==> config.mk <==
export PLATFORM = ihp-sg13g2
export DESIGN_NAME = neuron_accumulator_flat
export DESIGN_NICKNAME = d
export VERILOG_FILES = /design/src/rtl/nn_pkg.sv /design/src/rtl/neuron_accumulator_if.sv /design/src/rtl/acc_adder_tree.sv /design/src/rtl/neuron_accumulator.sv /design/src/flat_wrapper.sv
export SDC_FILE = /design/constraint.sdc
export NUM_CORES = 1
export LEC_CHECK = 0
export BUFFER_PORTS_ARGS = -buffer_cell sg13g2_buf_2
export CORE_UTILIZATION = 25
export DETAILED_ROUTE_END_ITERATION = 7
export PLACE_DENSITY = 0.45
export SETUP_SLACK_MARGIN = 0.02
export SYNTH_ARGS = -nofsm -noshare
export SYNTH_HDL_FRONTEND = slang
export SYNTH_SLANG_ARGS = --single-unit
==> constraint.sdc <==
create_clock -name clk -period 5.4 [get_ports clk]
set_input_delay 1.62 -clock clk [delete_from_list [all_inputs] [get_ports clk]]
set_output_delay 1.62 -clock clk [all_outputs]
set_load 0.02 [all_outputs]
==> src/rtl/nn_pkg.sv <==
// Shared neural-datapath package.
// Holds the lane/data/accumulator widths used by the multiplier array and the
// neuron accumulator, the lane-product array type (lane 0 in the low slice),
// and the accumulator-to-output saturation helper.
package nn_pkg;

    localparam int LANES   = 16;
    localparam int DATA_W  = 16;
    localparam int ACC_W   = 32;
    localparam int BEATS_W = 8;

    typedef logic signed [DATA_W-1:0] lane_prod_t;
    typedef lane_prod_t [LANES-1:0]   lane_prod_arr_t;

    // Clamp a wide accumulator value into the signed DATA_W output range.
    function automatic logic signed [DATA_W-1:0] sat_to_data(input logic signed [ACC_W-1:0] v);
        logic signed [ACC_W-1:0] max_v;
        logic signed [ACC_W-1:0] min_v;
        max_v = $signed({{(ACC_W-DATA_W+1){1'b0}}, {(DATA_W-1){1'b1}}});
        min_v = $signed({{(ACC_W-DATA_W+1){1'b1}}, {(DATA_W-1){1'b0}}});
        if (v > max_v)
            return $signed({1'b0, {(DATA_W-1){1'b1}}});
        else if (v < min_v)
            return $signed({1'b1, {(DATA_W-1){1'b0}}});
        else
            return v[DATA_W-1:0];
    endfunction

endpackage

==> src/rtl/neuron_accumulator_if.sv <==
// Stream interface of the neuron accumulator.
// Input side: one beat of LANES signed products per in_valid/in_ready handshake,
// in_last marking the final beat of a neuron.
// Output side: one saturated neuron value plus its beat count per
// out_valid/out_ready handshake.
// master: the environment (upstream producer + downstream consumer).
// slave : the accumulator itself.
interface neuron_accumulator_if;
    import nn_pkg::*;

    logic                     in_valid;
    logic                     in_ready;
    logic                     in_last;
    lane_prod_arr_t           in_products;
    logic                     out_valid;
    logic                     out_ready;
    logic signed [DATA_W-1:0] out_neuron;
    logic [BEATS_W-1:0]       out_beats;

    modport master (
        output in_valid, in_last, in_products, out_ready,
        input  in_ready, out_valid, out_neuron, out_beats
    );

    modport slave (
        input  in_valid, in_last, in_products, out_ready,
        output in_ready, out_valid, out_neuron, out_beats
    );

endinterface

==> src/rtl/acc_adder_tree.sv <==
// Two-stage registered adder tree for one beat of lane products.
// S1 registers LANES/4 partial sums of four adjacent lanes; S2 registers the
// total of those partials, presented sign-extended to ACC_W. valid and last
// travel alongside the data; last is only ever set together with valid.
// Ports:
//   clk, rst       clock, asynchronous active-low reset (control only)
//   vld_p0/last_p0 accepted beat and its last flag
//   prod_p0        LANES x DATA_W signed products, lane 0 in the low slice
//   s1_last_vld    a last beat currently sits in S1
//   vld_p2/last_p2 S2 holds a beat / that beat is the last one
//   sum_p2         S2 tree sum, sign-extended to ACC_W
module acc_adder_tree #(
    parameter int LANES  = 16,
    parameter int DATA_W = 16,
    parameter int ACC_W  = 32
) (
    input  logic                    clk,
    input  logic                    rst,
    input  logic                    vld_p0,
    input  logic                    last_p0,
    input  logic [LANES*DATA_W-1:0] prod_p0,
    output logic                    s1_last_vld,
    output logic                    vld_p2,
    output logic                    last_p2,
    output logic signed [ACC_W-1:0] sum_p2
);

    localparam int GROUPS = LANES / 4;
    localparam int PART_W = DATA_W + 2;
    localparam int SUM_W  = DATA_W + $clog2(LANES);

    logic signed [PART_W-1:0] part_d  [GROUPS];
    logic signed [PART_W-1:0] part_p1 [GROUPS];
    logic                     vld_p1;
    logic                     last_p1;
    logic signed [SUM_W-1:0]  sum_d;
    logic signed [SUM_W-1:0]  sum_r_p2;

    always_comb begin
        for (int g = 0; g < GROUPS; g++) begin
            part_d[g] = '0;
            for (int k = 0; k < 4; k++)
                part_d[g] = part_d[g] + PART_W'($signed(prod_p0[(4*g+k)*DATA_W +: DATA_W]));
        end
    end

    // ---- S1: partial sums of four lanes ----
    always_ff @(posedge clk or negedge rst) begin
        if (!rst) begin
            vld_p1  <= 1'b0;
            last_p1 <= 1'b0;
        end else begin
            vld_p1  <= vld_p0;
            last_p1 <= vld_p0 && last_p0;
        end
    end

    always_ff @(posedge clk) begin
        if (vld_p0)
            part_p1 <= part_d;
    end

    always_comb begin
        sum_d = '0;
        for (int g = 0; g < GROUPS; g++)
            sum_d = sum_d + SUM_W'(part_p1[g]);
    end

    // ---- S2: full tree sum ----
    always_ff @(posedge clk or negedge rst) begin
        if (!rst) begin
            vld_p2  <= 1'b0;
            last_p2 <= 1'b0;
        end else begin
            vld_p2  <= vld_p1;
            last_p2 <= vld_p1 && last_p1;
        end
    end

    always_ff @(posedge clk) begin
        if (vld_p1)
            sum_r_p2 <= sum_d;
    end

    assign sum_p2      = ACC_W'(sum_r_p2);
    assign s1_last_vld = last_p1;

endmodule

==> src/rtl/neuron_accumulator.sv <==
// Neuron accumulator: sums LANES signed products per beat through a two-stage
// adder tree, accumulates beats until the last one, then saturates to DATA_W,
// optionally clamps negatives to zero, and holds the neuron value and its beat
// count on a valid/ready output.
// Ports:
//   clk   clock
//   rst   asynchronous active-low reset; drops any partial neuron
//   bus   slave side of neuron_accumulator_if (input beats, output neuron)
// The pipeline never stalls: new beats are refused while a last beat is in
// the tree or a result is held, so at most one result exists at a time.
module neuron_accumulator #(
    parameter int LANES   = nn_pkg::LANES,
    parameter int DATA_W  = nn_pkg::DATA_W,
    parameter int ACC_W   = nn_pkg::ACC_W,
    parameter int BEATS_W = nn_pkg::BEATS_W,
    parameter bit RELU_EN = 1'b1
) (
    input  logic                 clk,
    input  logic                 rst,
    neuron_accumulator_if.slave  bus
);

    import nn_pkg::*;

    logic                     accept_p0;
    logic                     s1_last_vld;
    logic                     vld_p2;
    logic                     last_p2;
    logic signed [ACC_W-1:0]  sum_p2;
    logic signed [ACC_W-1:0]  acc;
    logic signed [ACC_W-1:0]  acc_next;
    logic [BEATS_W-1:0]       beat_cnt;
    logic [BEATS_W-1:0]       beat_cnt_inc;
    logic                     out_valid_r;
    logic signed [DATA_W-1:0] out_neuron_r;
    logic [BEATS_W-1:0]       out_beats_r;

    function automatic logic signed [DATA_W-1:0] relu(input logic signed [DATA_W-1:0] v);
        if (RELU_EN && v < 0)
            return '0;
        return v;
    endfunction

    assign bus.in_ready = !(out_valid_r || s1_last_vld || (vld_p2 && last_p2));
    assign accept_p0    = bus.in_valid && bus.in_ready;

    acc_adder_tree #(
        .LANES  (LANES),
        .DATA_W (DATA_W),
        .ACC_W  (ACC_W)
    ) u_tree (
        .clk         (clk),
        .rst         (rst),
        .vld_p0      (accept_p0),
        .last_p0     (bus.in_last),
        .prod_p0     (bus.in_products),
        .s1_last_vld (s1_last_vld),
        .vld_p2      (vld_p2),
        .last_p2     (last_p2),
        .sum_p2      (sum_p2)
    );

    assign acc_next     = acc + sum_p2;
    assign beat_cnt_inc = (&beat_cnt) ? beat_cnt : beat_cnt + 1'b1;

    // ---- S3: accumulate, finalise on last, output handshake ----
    always_ff @(posedge clk or negedge rst) begin
        if (!rst) begin
            acc          <= '0;
            beat_cnt     <= '0;
            out_valid_r  <= 1'b0;
            out_neuron_r <= '0;
            out_beats_r  <= '0;
        end else begin
            if (out_valid_r && bus.out_ready)
                out_valid_r <= 1'b0;
            if (vld_p2) begin
                if (last_p2) begin
                    out_neuron_r <= relu(sat_to_data(acc_next));
                    out_beats_r  <= beat_cnt_inc;
                    out_valid_r  <= 1'b1;
                    acc          <= '0;
                    beat_cnt     <= '0;
                end else begin
                    acc      <= acc_next;
                    beat_cnt <= beat_cnt_inc;
                end
            end
        end
    end

    assign bus.out_valid  = out_valid_r;
    assign bus.out_neuron = out_neuron_r;
    assign bus.out_beats  = out_beats_r;

endmodule

==> src/flat_wrapper.sv <==
// flat-port wrapper written by rule: the top's interface ports become plain ports
module neuron_accumulator_flat import nn_pkg::*;
#(
    parameter int LANES   = nn_pkg::LANES,
    parameter int DATA_W  = nn_pkg::DATA_W,
    parameter int ACC_W   = nn_pkg::ACC_W,
    parameter int BEATS_W = nn_pkg::BEATS_W,
    parameter bit RELU_EN = 1'b1
)
  (clk, rst, bus_in_valid, bus_in_last, bus_in_products, bus_out_ready, bus_in_ready, bus_out_valid, bus_out_neuron, bus_out_beats);
  neuron_accumulator_if bus_i ();
  input  logic clk;
  input  logic rst;
  input wire logic [$bits(bus_i.in_valid)-1:0] bus_in_valid;
  input wire logic [$bits(bus_i.in_last)-1:0] bus_in_last;
  input wire logic [$bits(bus_i.in_products)-1:0] bus_in_products;
  input wire logic [$bits(bus_i.out_ready)-1:0] bus_out_ready;
  output wire logic [$bits(bus_i.in_ready)-1:0] bus_in_ready;
  output wire logic [$bits(bus_i.out_valid)-1:0] bus_out_valid;
  output wire logic [$bits(bus_i.out_neuron)-1:0] bus_out_neuron;
  output wire logic [$bits(bus_i.out_beats)-1:0] bus_out_beats;
  assign bus_i.in_valid = bus_in_valid;
  assign bus_i.in_last = bus_in_last;
  assign bus_i.in_products = bus_in_products;
  assign bus_i.out_ready = bus_out_ready;
  assign bus_in_ready = bus_i.in_ready;
  assign bus_out_valid = bus_i.out_valid;
  assign bus_out_neuron = bus_i.out_neuron;
  assign bus_out_beats = bus_i.out_beats;
  neuron_accumulator #(.LANES(LANES), .DATA_W(DATA_W), .ACC_W(ACC_W), .BEATS_W(BEATS_W), .RELU_EN(RELU_EN)) u_core (.clk(clk), .rst(rst), .bus(bus_i));
endmodule
# == Word-level counts from Yosys, hierarchy flattened ==
# Cells that the tools add are included.
# word_totals
in_bits,261
output_inout_bits,26
elab_cells,59
ff_bits,161
# op_classes
n_mux,15
n_addsub,17
n_reduce_logical,10
order_cmp,3
# ops
operator,n
$mux W16,6
$add A17 B16 Y18,4
$add A18 B16 Y18,4
$add A16 B16 Y17,4
$add A32 B20 Y32,1
$gt A32 B16 Y1 const B,1
$lt A32 B16 Y1 const B,1
$mux W32,1
$add A19 B18 Y20,1
$add A20 B18 Y20,1
$add A18 B18 Y19,1
$lt A16 B1 Y1 const B,1
$mux W8,2
$add A8 B1 Y8 const B,1
$reduce_and A8 Y1,1
$mux W1,6
$logic_and A1 B1 Y1,5
$logic_or A1 B1 Y1,2
$reduce_and A2 Y1,1
$logic_not A1 Y1,1

# == Depth between registers and ports, before layout ==
# Gate-level depths: netlist of run 1.
# depth
ltp_word,11
mapped_depth,26
ltp_nobuf,18

# == Hierarchy ==
# From an unflattened synthesis of run 1, not the netlist that was laid out.
# unflattened
hier_cells,3102
area_unflattened_um2,37140.4
# by_module_without_submodules
module,cells_per_inst,seq_area_each_um2,n_inst,area_per_inst_um2
acc_adder_tree,2338,4702.9,1,27111.0
neuron_accumulator,764,3135.3,1,10029.5

# == Least setup slack after synthesis of run 1 ==
# Ideal clock, no wire load.
# synth_path
path_type,input to register
from,in bus_in_products[17]
to,reg u_core.u_tree.part_p1[69] (netlist name)
stages,21
required_ns,5.268
path_slack_ns,1.027
n_path_buf,3
setup_time_ns,0.132
arrival_ns,4.241
path_cell_list,xnor2_1 > xnor2_1 > xor2_1 > mux2_1 > a22oi_1 > o21ai_1 > a221oi_1 > o21ai_1 > a21o_2 > nand4_1 > a21oi_1 > nor4_2 > buf_4 > a221oi_1 > buf_4 > a21o_2 > buf_8 > and3_1 > nor4_2 > or4_1 > nand4_1
# synth_via
elab_chain_cells,3
# synth_lines
item,line_no,rtl
"start, declared",flat_wrapper.sv:16,input wire logic [$bits(bus_i.in_products)-1:0] bus_in_products;
$add A16 B16 Y17,acc_adder_tree.sv:43,part_d[g] = part_d[g] + PART_W'($signed(prod_p0[(4*g+k)*DATA_W +: DATA_W]));
$add A17 B16 Y18,acc_adder_tree.sv:43,
$add A18 B16 Y18,acc_adder_tree.sv:43,
"end signal, assigned",acc_adder_tree.sv:60,part_p1 <= part_d;
"end, declared",acc_adder_tree.sv:33,logic signed [PART_W-1:0] part_p1 [GROUPS];
# No other way between the ends.
# A chain may end at the register's enable or synchronous reset.

# == Final worst setup path of run 1 ==
# layout_path
from,in bus_in_products[83]
to,reg u_core.u_tree.part_p1[53] (netlist name)
# The elaborated chain is that of the path after synthesis.

==> summary.txt, run 1 <==
PortBufs: 285
ys flop type: dfrbpq_1
routed vias: 18100
grt total ovfl: 0
Power Dens Cells: 254 mW/mm^2
total clock sinks: 160
max-fanout violation count: 1
Slew Viols, Final: 0
Avg Inst Size Synth: 12.0 um^2
first-pass GRT wire length: 117 mm
H-tree Lvls: 5
hold buffer count at CTS: 0
# DRC: 0
area of placed instances: 0.0363 mm^2
clk slew on worst S/H paths: 20 ps
Final ANT Viol Nets: 0
Final Setup Violations: 0
Hold WS: 283 ps
Setup Buffers After CTS: 0
IO Pins: 287
fin crit period: 4610 ps
pin count of the biggest net entering global routing: 17
Arrival @ worst endpoint: 4800 ps
num rows: 98
number of cells on the critical path: 19
most used cell, CP: a221oi_1
Area Growth Syn to Fin: 10.4%
Worst Setup SP: bus_in_products[83]
Peak Freq: 217 MHz
synthesized area: 0.0349 mm^2
Worst path top cell family by delay: compound AO/OA/AOI/OAI gates
worst-path fanout max: 5
Clock Path Buffers: 3
Leak Pwr: 6380 nW
fin area: 0.0386 mm^2
Clock Tree Root: buf_16
slowest CP cell: a221oi_1
post-layout util: 0.279
Hold Crit Class: reg -> reg
register area share after synthesis: 0.224
share of the synthesized area in the top cell type: 0.224
final period utilization: 0.853
share of layout cells above drive strength 1: 0.118
antenna violations before repair: 0
Die Y: 409 um
global-route usage over all layers: 0.0585
Avg WL per Cell: 24.2 um
kind of critical path: in -> reg
CP Launch Type: primary input
Critical Path RT: 5590 ps
commonest non-fill, non-tap cell in the layout: xnor2_1
cell taking the most area after synthesis: dfrbpq_1
Gate Count Post-Synth: 2917
RR Endpoint: u_core.bus.out_neuron[9]$_DFFE_PN0P_
clock skew: 9.05 ps
Pre-antenna DRT Iters: 4
number of buffers created by CTS: 49
Hold Fails Final Rpt: 0
synth warn: 1
DRC violation total after the first TritonRoute iteration: 741
failing checks: max-fanout violations
Core ar.: 0.138 mm^2
GP Congestion: 0.539
most frequent cells in the layout: xnor2_1 (394), nor2_1 (335), o21ai_1 (321)
Critical R2R Launch: u_core.u_tree.sum_r_p2[0]$_DFFE_PP_
crit end category: flop
clock network latency to the later pin of the worst-skew pair: 310 ps
CTS tree: done
Fillers: 9690
MaxCap Viol Count: 0
critical-path cell list: buf_2 > or2_1 > a221oi_1 > xnor2_1 > nand2_1 > a221oi_1 > and3_1 > a22oi_1 > a21oi_2 > a221oi_1 > a21oi_1 > o21ai_1 > a21oi_2 > nand3_1 > nand3_1 > nand3_1 > a221oi_1 > nor3_1 > a21o_1
vias in the first global route: 18600
crit path capture: u_core.u_tree.part_p1[53]$_DFFE_PP_
Tapcells: 0
Diodes inserted: 0
final wirelength: 75.6 mm
Netlist cell types: 38
largest cells by area after synthesis: dfrbpq_1 (22%), xnor2_1 (16%), o21ai_1 (8.3%)
Initial Util: 0.253
Largest stage delay, worst path: 290 ps
Peak VDD IR: 11.0 mV
Final Net Count: 3382
chip width: 409 um
Slew headroom: 0.829
Worst Tran Pin Value: 428 ps
RSZ-0062 raised after global routing: false
Synth Register Bits: 160
Buf+Inv Stages, Crit Path: 1
path depth of the worst reg2reg path: 19
flop2flop setup slack: 1820 ps
setup TNS: 0 ps
Resize count post-CTS: 0
die area: 0.167 mm^2
Via density: 5.81
status: complete, but fails checks
dpl hpwl: 63.5 mm
[report_power, final]
| group | switching (mW) | internal (mW) |
|---|---|---|
| logic | 2.96 | 2.25 |
| clock network | 0.499 | 1.31 |
| registers | 0.402 | 2.37 |
[state kept, by name, indices dropped and copies added (netlist names)]
register and cells:
u_core.u_tree.sum_r_p2 20, u_core.u_tree.last_p2 1, u_core.bus.out_beats 8, u_core.bus.out_valid 1, u_core.acc 32, u_core.u_tree.s1_last_vld 1
u_core.beat_cnt 8, u_core.u_tree.part_p1 72, u_core.u_tree.vld_p1 1, u_core.bus.out_neuron 15, u_core.u_tree.vld_p2 1
[cell families after synthesis]
group | share of synthesized area
and+or+nand+nor | 0.253
AOI/OAI and AO/OA | 0.221
xor gates and xnor gates | 0.197
buffers and inverters | 0.0850
DFF | 0.224
muxes | 0.0197
other | 0.000415
[cell usage after synthesis (all sizes together), types with 4 or more instances]
cell type,instances
nor4,15
nor3,67
or3,13
or2,37
nand3b,7
xnor2,394
and3,22
nor2b,39
nand4,20
inv,104
xor2,81
and4,4
nand2,317
a221oi,39
a21o,79
and2,70
or4,4
nor2,341
nand2b,53
a21oi,275
dfrbpq,160
a22oi,61
nand3,54
o21ai,321
buf,300
mux2,38
[worst reg2reg max path: cells and delay by family, from the launching register on]
kind / cells / stage delay [ps]
xor+xnor: 1 / 120
simple gates: 7 / 1040
buf+inv: 1 / 250
compound gates: 10 / 1770
flops: 1 / 280
[how the worst min path moves through the flow]
| stage | start | end | cells after the start |
|---|---|---|---|
| floorplan | u_core.u_tree.vld_p1$_DFF_PN0_ | u_core.u_tree.vld_p2$_DFF_PN0_ | 0 |
| global placement | u_core.bus.out_beats[0]$_DFFE_PN0P_ | u_core.bus.out_beats[0]$_DFFE_PN0P_ | 2 |
| detailed placement | u_core.bus.out_beats[0]$_DFFE_PN0P_ | u_core.bus.out_beats[0]$_DFFE_PN0P_ | 2 |
| CTS | u_core.u_tree.s1_last_vld$_DFF_PN0_ | u_core.u_tree.last_p2$_DFF_PN0_ | 1 |
| global route | u_core.bus.out_beats[6]$_DFFE_PN0P_ | u_core.bus.out_beats[6]$_DFFE_PN0P_ | 2 |
| finish | u_core.bus.out_beats[0]$_DFFE_PN0P_ | u_core.bus.out_beats[0]$_DFFE_PN0P_ | 2 |
[final cells by class]
class,instances,area [um^2],share of cell area
Clock buffer,49,2220,0.0576
Inverter,104,566,0.0147
Multi-Input combinational cell,2351,24100,0.625
Sequential cell,160,7840,0.203
Tie cell,93,675,0.0175
Timing Repair Buffer,362,3140,0.0815
[stage by stage]
stage / std cells / total power, mW / worst slack (ps)
4_1_cts: 3119 / 9.96 / 764
2_1_floorplan: 3008 / 7.09 / 1030
5_1_grt: 3119 / 10.7 / 423
3_3_place_gp: 3070 / 8.08 / 446
3_5_place_dp: 3070 / 8.10 / 411
6_report: 3119 / 9.80 / 793
[metal layers]
metal,GRT usage,wire [um]
Metal2,0.130,38500
Metal3,0.105,36400
Metal4,0.000649,693
Metal5,0,0
Note: power is estimated with default switching activity, not from simulation.
==> run 2, diff against run 1 <==
--- a/config.mk
+++ b/config.mk
@@ -8,7 +8,7 @@
 export BUFFER_PORTS_ARGS = -buffer_cell sg13g2_buf_2
 export CORE_UTILIZATION = 25
 export DETAILED_ROUTE_END_ITERATION = 7
-export PLACE_DENSITY = 0.45
+export PLACE_DENSITY = 0.46
 export SETUP_SLACK_MARGIN = 0.02
 export SYNTH_ARGS = -nofsm -noshare
 export SYNTH_HDL_FRONTEND = slang
==> constraint.sdc (replaced) <==
create_clock -name clk -period 4.2 [get_ports clk]
set_input_delay 1.26 -clock clk [delete_from_list [all_inputs] [get_ports clk]]
set_output_delay 1.26 -clock clk [all_outputs]
set_load 0.02 [all_outputs]
==> run 2 against run 1 <==
Net effect: the flow still finishes with violations (max-fanout violations); design area up 1.8%; sequential power up 28%; count of clock-buffer cells in the layout did not move; final cell count increased by 2.7%; worst hold slack about the same; power grew 29%; sequential cell count is the same; die area is the same; non-clock buffer count is 84 higher; critical path type unchanged; critical path depth up 1; setup slack lost 550 ps.
==> summary.txt, run 2 (same netlist as run 1, synthesis figures left out) <==
hold path start: u_core.bus.out_beats[0]$_DFFE_PN0P_
die area: 0.167 mm^2 (unchanged)
max-fanout violation count: 1 (unchanged)
slowest CP cell: a21o_2
Largest stage delay, worst path: 220 ps (-70 ps)
Critical Path RT: 4370 ps (-1220 ps)
Worst Hold Depth: 2 (unchanged)
crit end category: flop
Final ANT Viol Nets: 0 (unchanged)
DRC violation total after the first TritonRoute iteration: 745 (+0.54%)
Critical R2R Launch: u_core.u_tree.sum_r_p2[0]$_DFFE_PP_
Peak Freq: 253 MHz
Diodes inserted: 0 (unchanged)
biggest regs: u_core.u_tree.part_p1 x72, u_core.acc x32, u_core.u_tree.sum_r_p2 x20
most frequent cells in the layout: xnor2_1 (394), nor2_1 (335), o21ai_1 (321)
# DRC: 0 (unchanged)
RR Endpoint: u_core.bus.out_neuron[2]$_DFFE_PN0P_
Avg WL per Cell: 23.4 um (-3.3%)
register area: 0.00784 mm^2 (unchanged)
Slew Viols, Final: 0 (unchanged)
Clock Path Buffers: 3 (unchanged)
Hold WS: 283 ps (+0.448 ps)
final period utilization: 0.941
first-pass GRT wire length: 116 mm (-0.87%)
status: complete, but fails checks
CTS tree: done
routed vias: 18400 (+1.5%)
PortBufs: 285 (unchanged)
dpl cells: 3149 (+2.6%)
Tapcells: 0 (unchanged)
Hold Path End: u_core.bus.out_beats[0]$_DFFE_PN0P_
critical-path cell list: buf_2 > xnor2_1 > xnor2_1 > xor2_1 > mux2_1 > a22oi_1 > o21ai_1 > a221oi_1 > o21ai_1 > a21o_2 > nand4_1 > a21oi_1 > nor4_2 > buf_4 > a221oi_1 > a21o_2 > and3_1 > nor4_2 > or4_1 > nand4_1
Pre-antenna DRT Iters: 5 (+1)
Hold Fails Final Rpt: 0 (unchanged)
worst-path fanout max: 4 (-1)
Slew headroom: 0.816 (-0.0130)
Core ar.: 0.138 mm^2 (unchanged)
Via density: 5.74 (-1.1%)
CP Launch Type: primary input
Resize count post-CTS: 0 (unchanged)
vias in the first global route: 18700 (+0.75%)
area of the multi-input gates: 0.0241 mm^2 (unchanged)
num rows: 98 (unchanged)
Worst Tran Pin Value: 460 ps (+32.6 ps)
Hold Crit Class: reg -> reg
final std cells w/o fill: 3203 (+2.7%)
MaxCap Viol Count: 0 (unchanged)
Setup WS post-layout: 247 ps (-546 ps)
commonest non-fill, non-tap cell in the layout: xnor2_1
final wirelength: 75.1 mm (-0.67%)
global-route usage over all layers: 0.0574 (-0.00104)
total clock sinks: 160 (unchanged)
chip width: 409 um (unchanged)
Power Dens Cells: 323 mW/mm^2 (+27%)
IO Pins: 287 (unchanged)
Largest register FFs: 72 (unchanged)
wire length on Metal3: 36.4 mm (about the same)
kind of critical path: in -> reg
H-tree Lvls: 5 (unchanged)
post-layout util: 0.284 (+0.00493)
Final Net Count: 3466 (+2.5%)
dpl hpwl: 63.5 mm (about the same)
failing checks: max-fanout violations
DP Worst Slack: -160 ps (-571 ps)
fin crit period: 3950 ps
GP Congestion: 0.550 (+2.0%)
path depth of the worst reg2reg path: 20 (+1)
Metal4 WL: 614 um (-11%)
clock skew: 6.61 ps (-2.43 ps)
Die Y: 409 um (unchanged)
clock network latency to the later pin of the worst-skew pair: 300 ps (about the same)
pin count of the biggest net entering global routing: 17 (unchanged)
grt total ovfl: 0 (unchanged)
flop2flop setup slack: 530 ps (-1290 ps)
Metal2 wire length: 38.0 mm (-1.1%)
most flop-heavy register: u_core.u_tree.part_p1
number of buffers created by CTS: 49 (unchanged)
clk slew on worst S/H paths: 20 ps (about the same)
Peak VDD IR: 6.78 mV (-38%)
setup TNS: 0 ps (unchanged)
RSZ-0062 raised after global routing: false
share of layout cells above drive strength 1: 0.119 (+0.000652)
Clock Tree Root: buf_16
Leak Pwr: 6340 nW (-0.64%)
hold buffer count at CTS: 0 (unchanged)
antenna violations before repair: 0 (unchanged)
Area Growth Syn to Fin: 12.3%
Initial Util: 0.253 (unchanged)
Fillers: 9689 (-0.010%)
Arrival @ worst endpoint: 4120 ps (-680 ps)
Final Setup Violations: 0 (unchanged)
## run 2: worst max-delay path: cells and delay by family
| kind | cells | cell delay [ps] |
|---|---|---|
| compound gates | 8 | 1250 |
| xor+xnor | 3 | 390 |
| buf+inv | 2 | 230 |
| mux | 1 | 180 |
| simple gates | 6 | 810 |
## run 2: timing repair
item / 4_1_cts / 5_1_grt
hold endpoints to repair: 0 / 0
setup buffers: 0 / 5
setup endpoints to repair: 0 / 7
## run 2: final cells by class
type / count / area share
timing repair buffer: 446 / 0.0975
clock buffer: 49 / 0.0566
inverter: 104 / 0.0144
tie: 93 / 0.0172
sequential: 160 / 0.200
multi-input combinational: 2351 / 0.615
## run 2: through the flow
stage	area, um^2	power [mW]
5_1_grt	39200	13.9
6_report	39200	12.7
3_3_place_gp	37000	10.5
4_1_cts	39200	12.9
2_1_floorplan	35600	9.12
3_5_place_dp	37000	10.5
## run 2: worst max path at each step
stage,to,slack [ps],cells past startpoint,startpoint
global placement,u_core.u_tree.part_p1[69]$_DFFE_PP_,-140,21,bus_in_products[17]
detailed placement,u_core.u_tree.part_p1[16]$_DFFE_PP_,-160,20,bus_in_products[215]
finish,u_core.u_tree.part_p1[69]$_DFFE_PP_,250,20,bus_in_products[17]
CTS,u_core.u_tree.part_p1[16]$_DFFE_PP_,190,20,bus_in_products[215]
floorplan,u_core.u_tree.part_p1[69]$_DFFE_PP_,190,21,bus_in_products[17]
global route,u_core.u_tree.part_p1[69]$_DFFE_PP_,20,20,bus_in_products[17]
## run 2: layer usage
| layer | global-route usage | share of wire |
|---|---|---|
| Metal2 | 0.127 | 0.51 |
| Metal4 | 0.000300 | 0.0082 |
| Metal3 | 0.104 | 0.49 |
| Metal5 | 0 | 0 |
## run 2: power breakdown
group	internal [mW]	switching, mW
combinational	2.98	3.84
clock	1.69	0.630
sequential	3.04	0.490
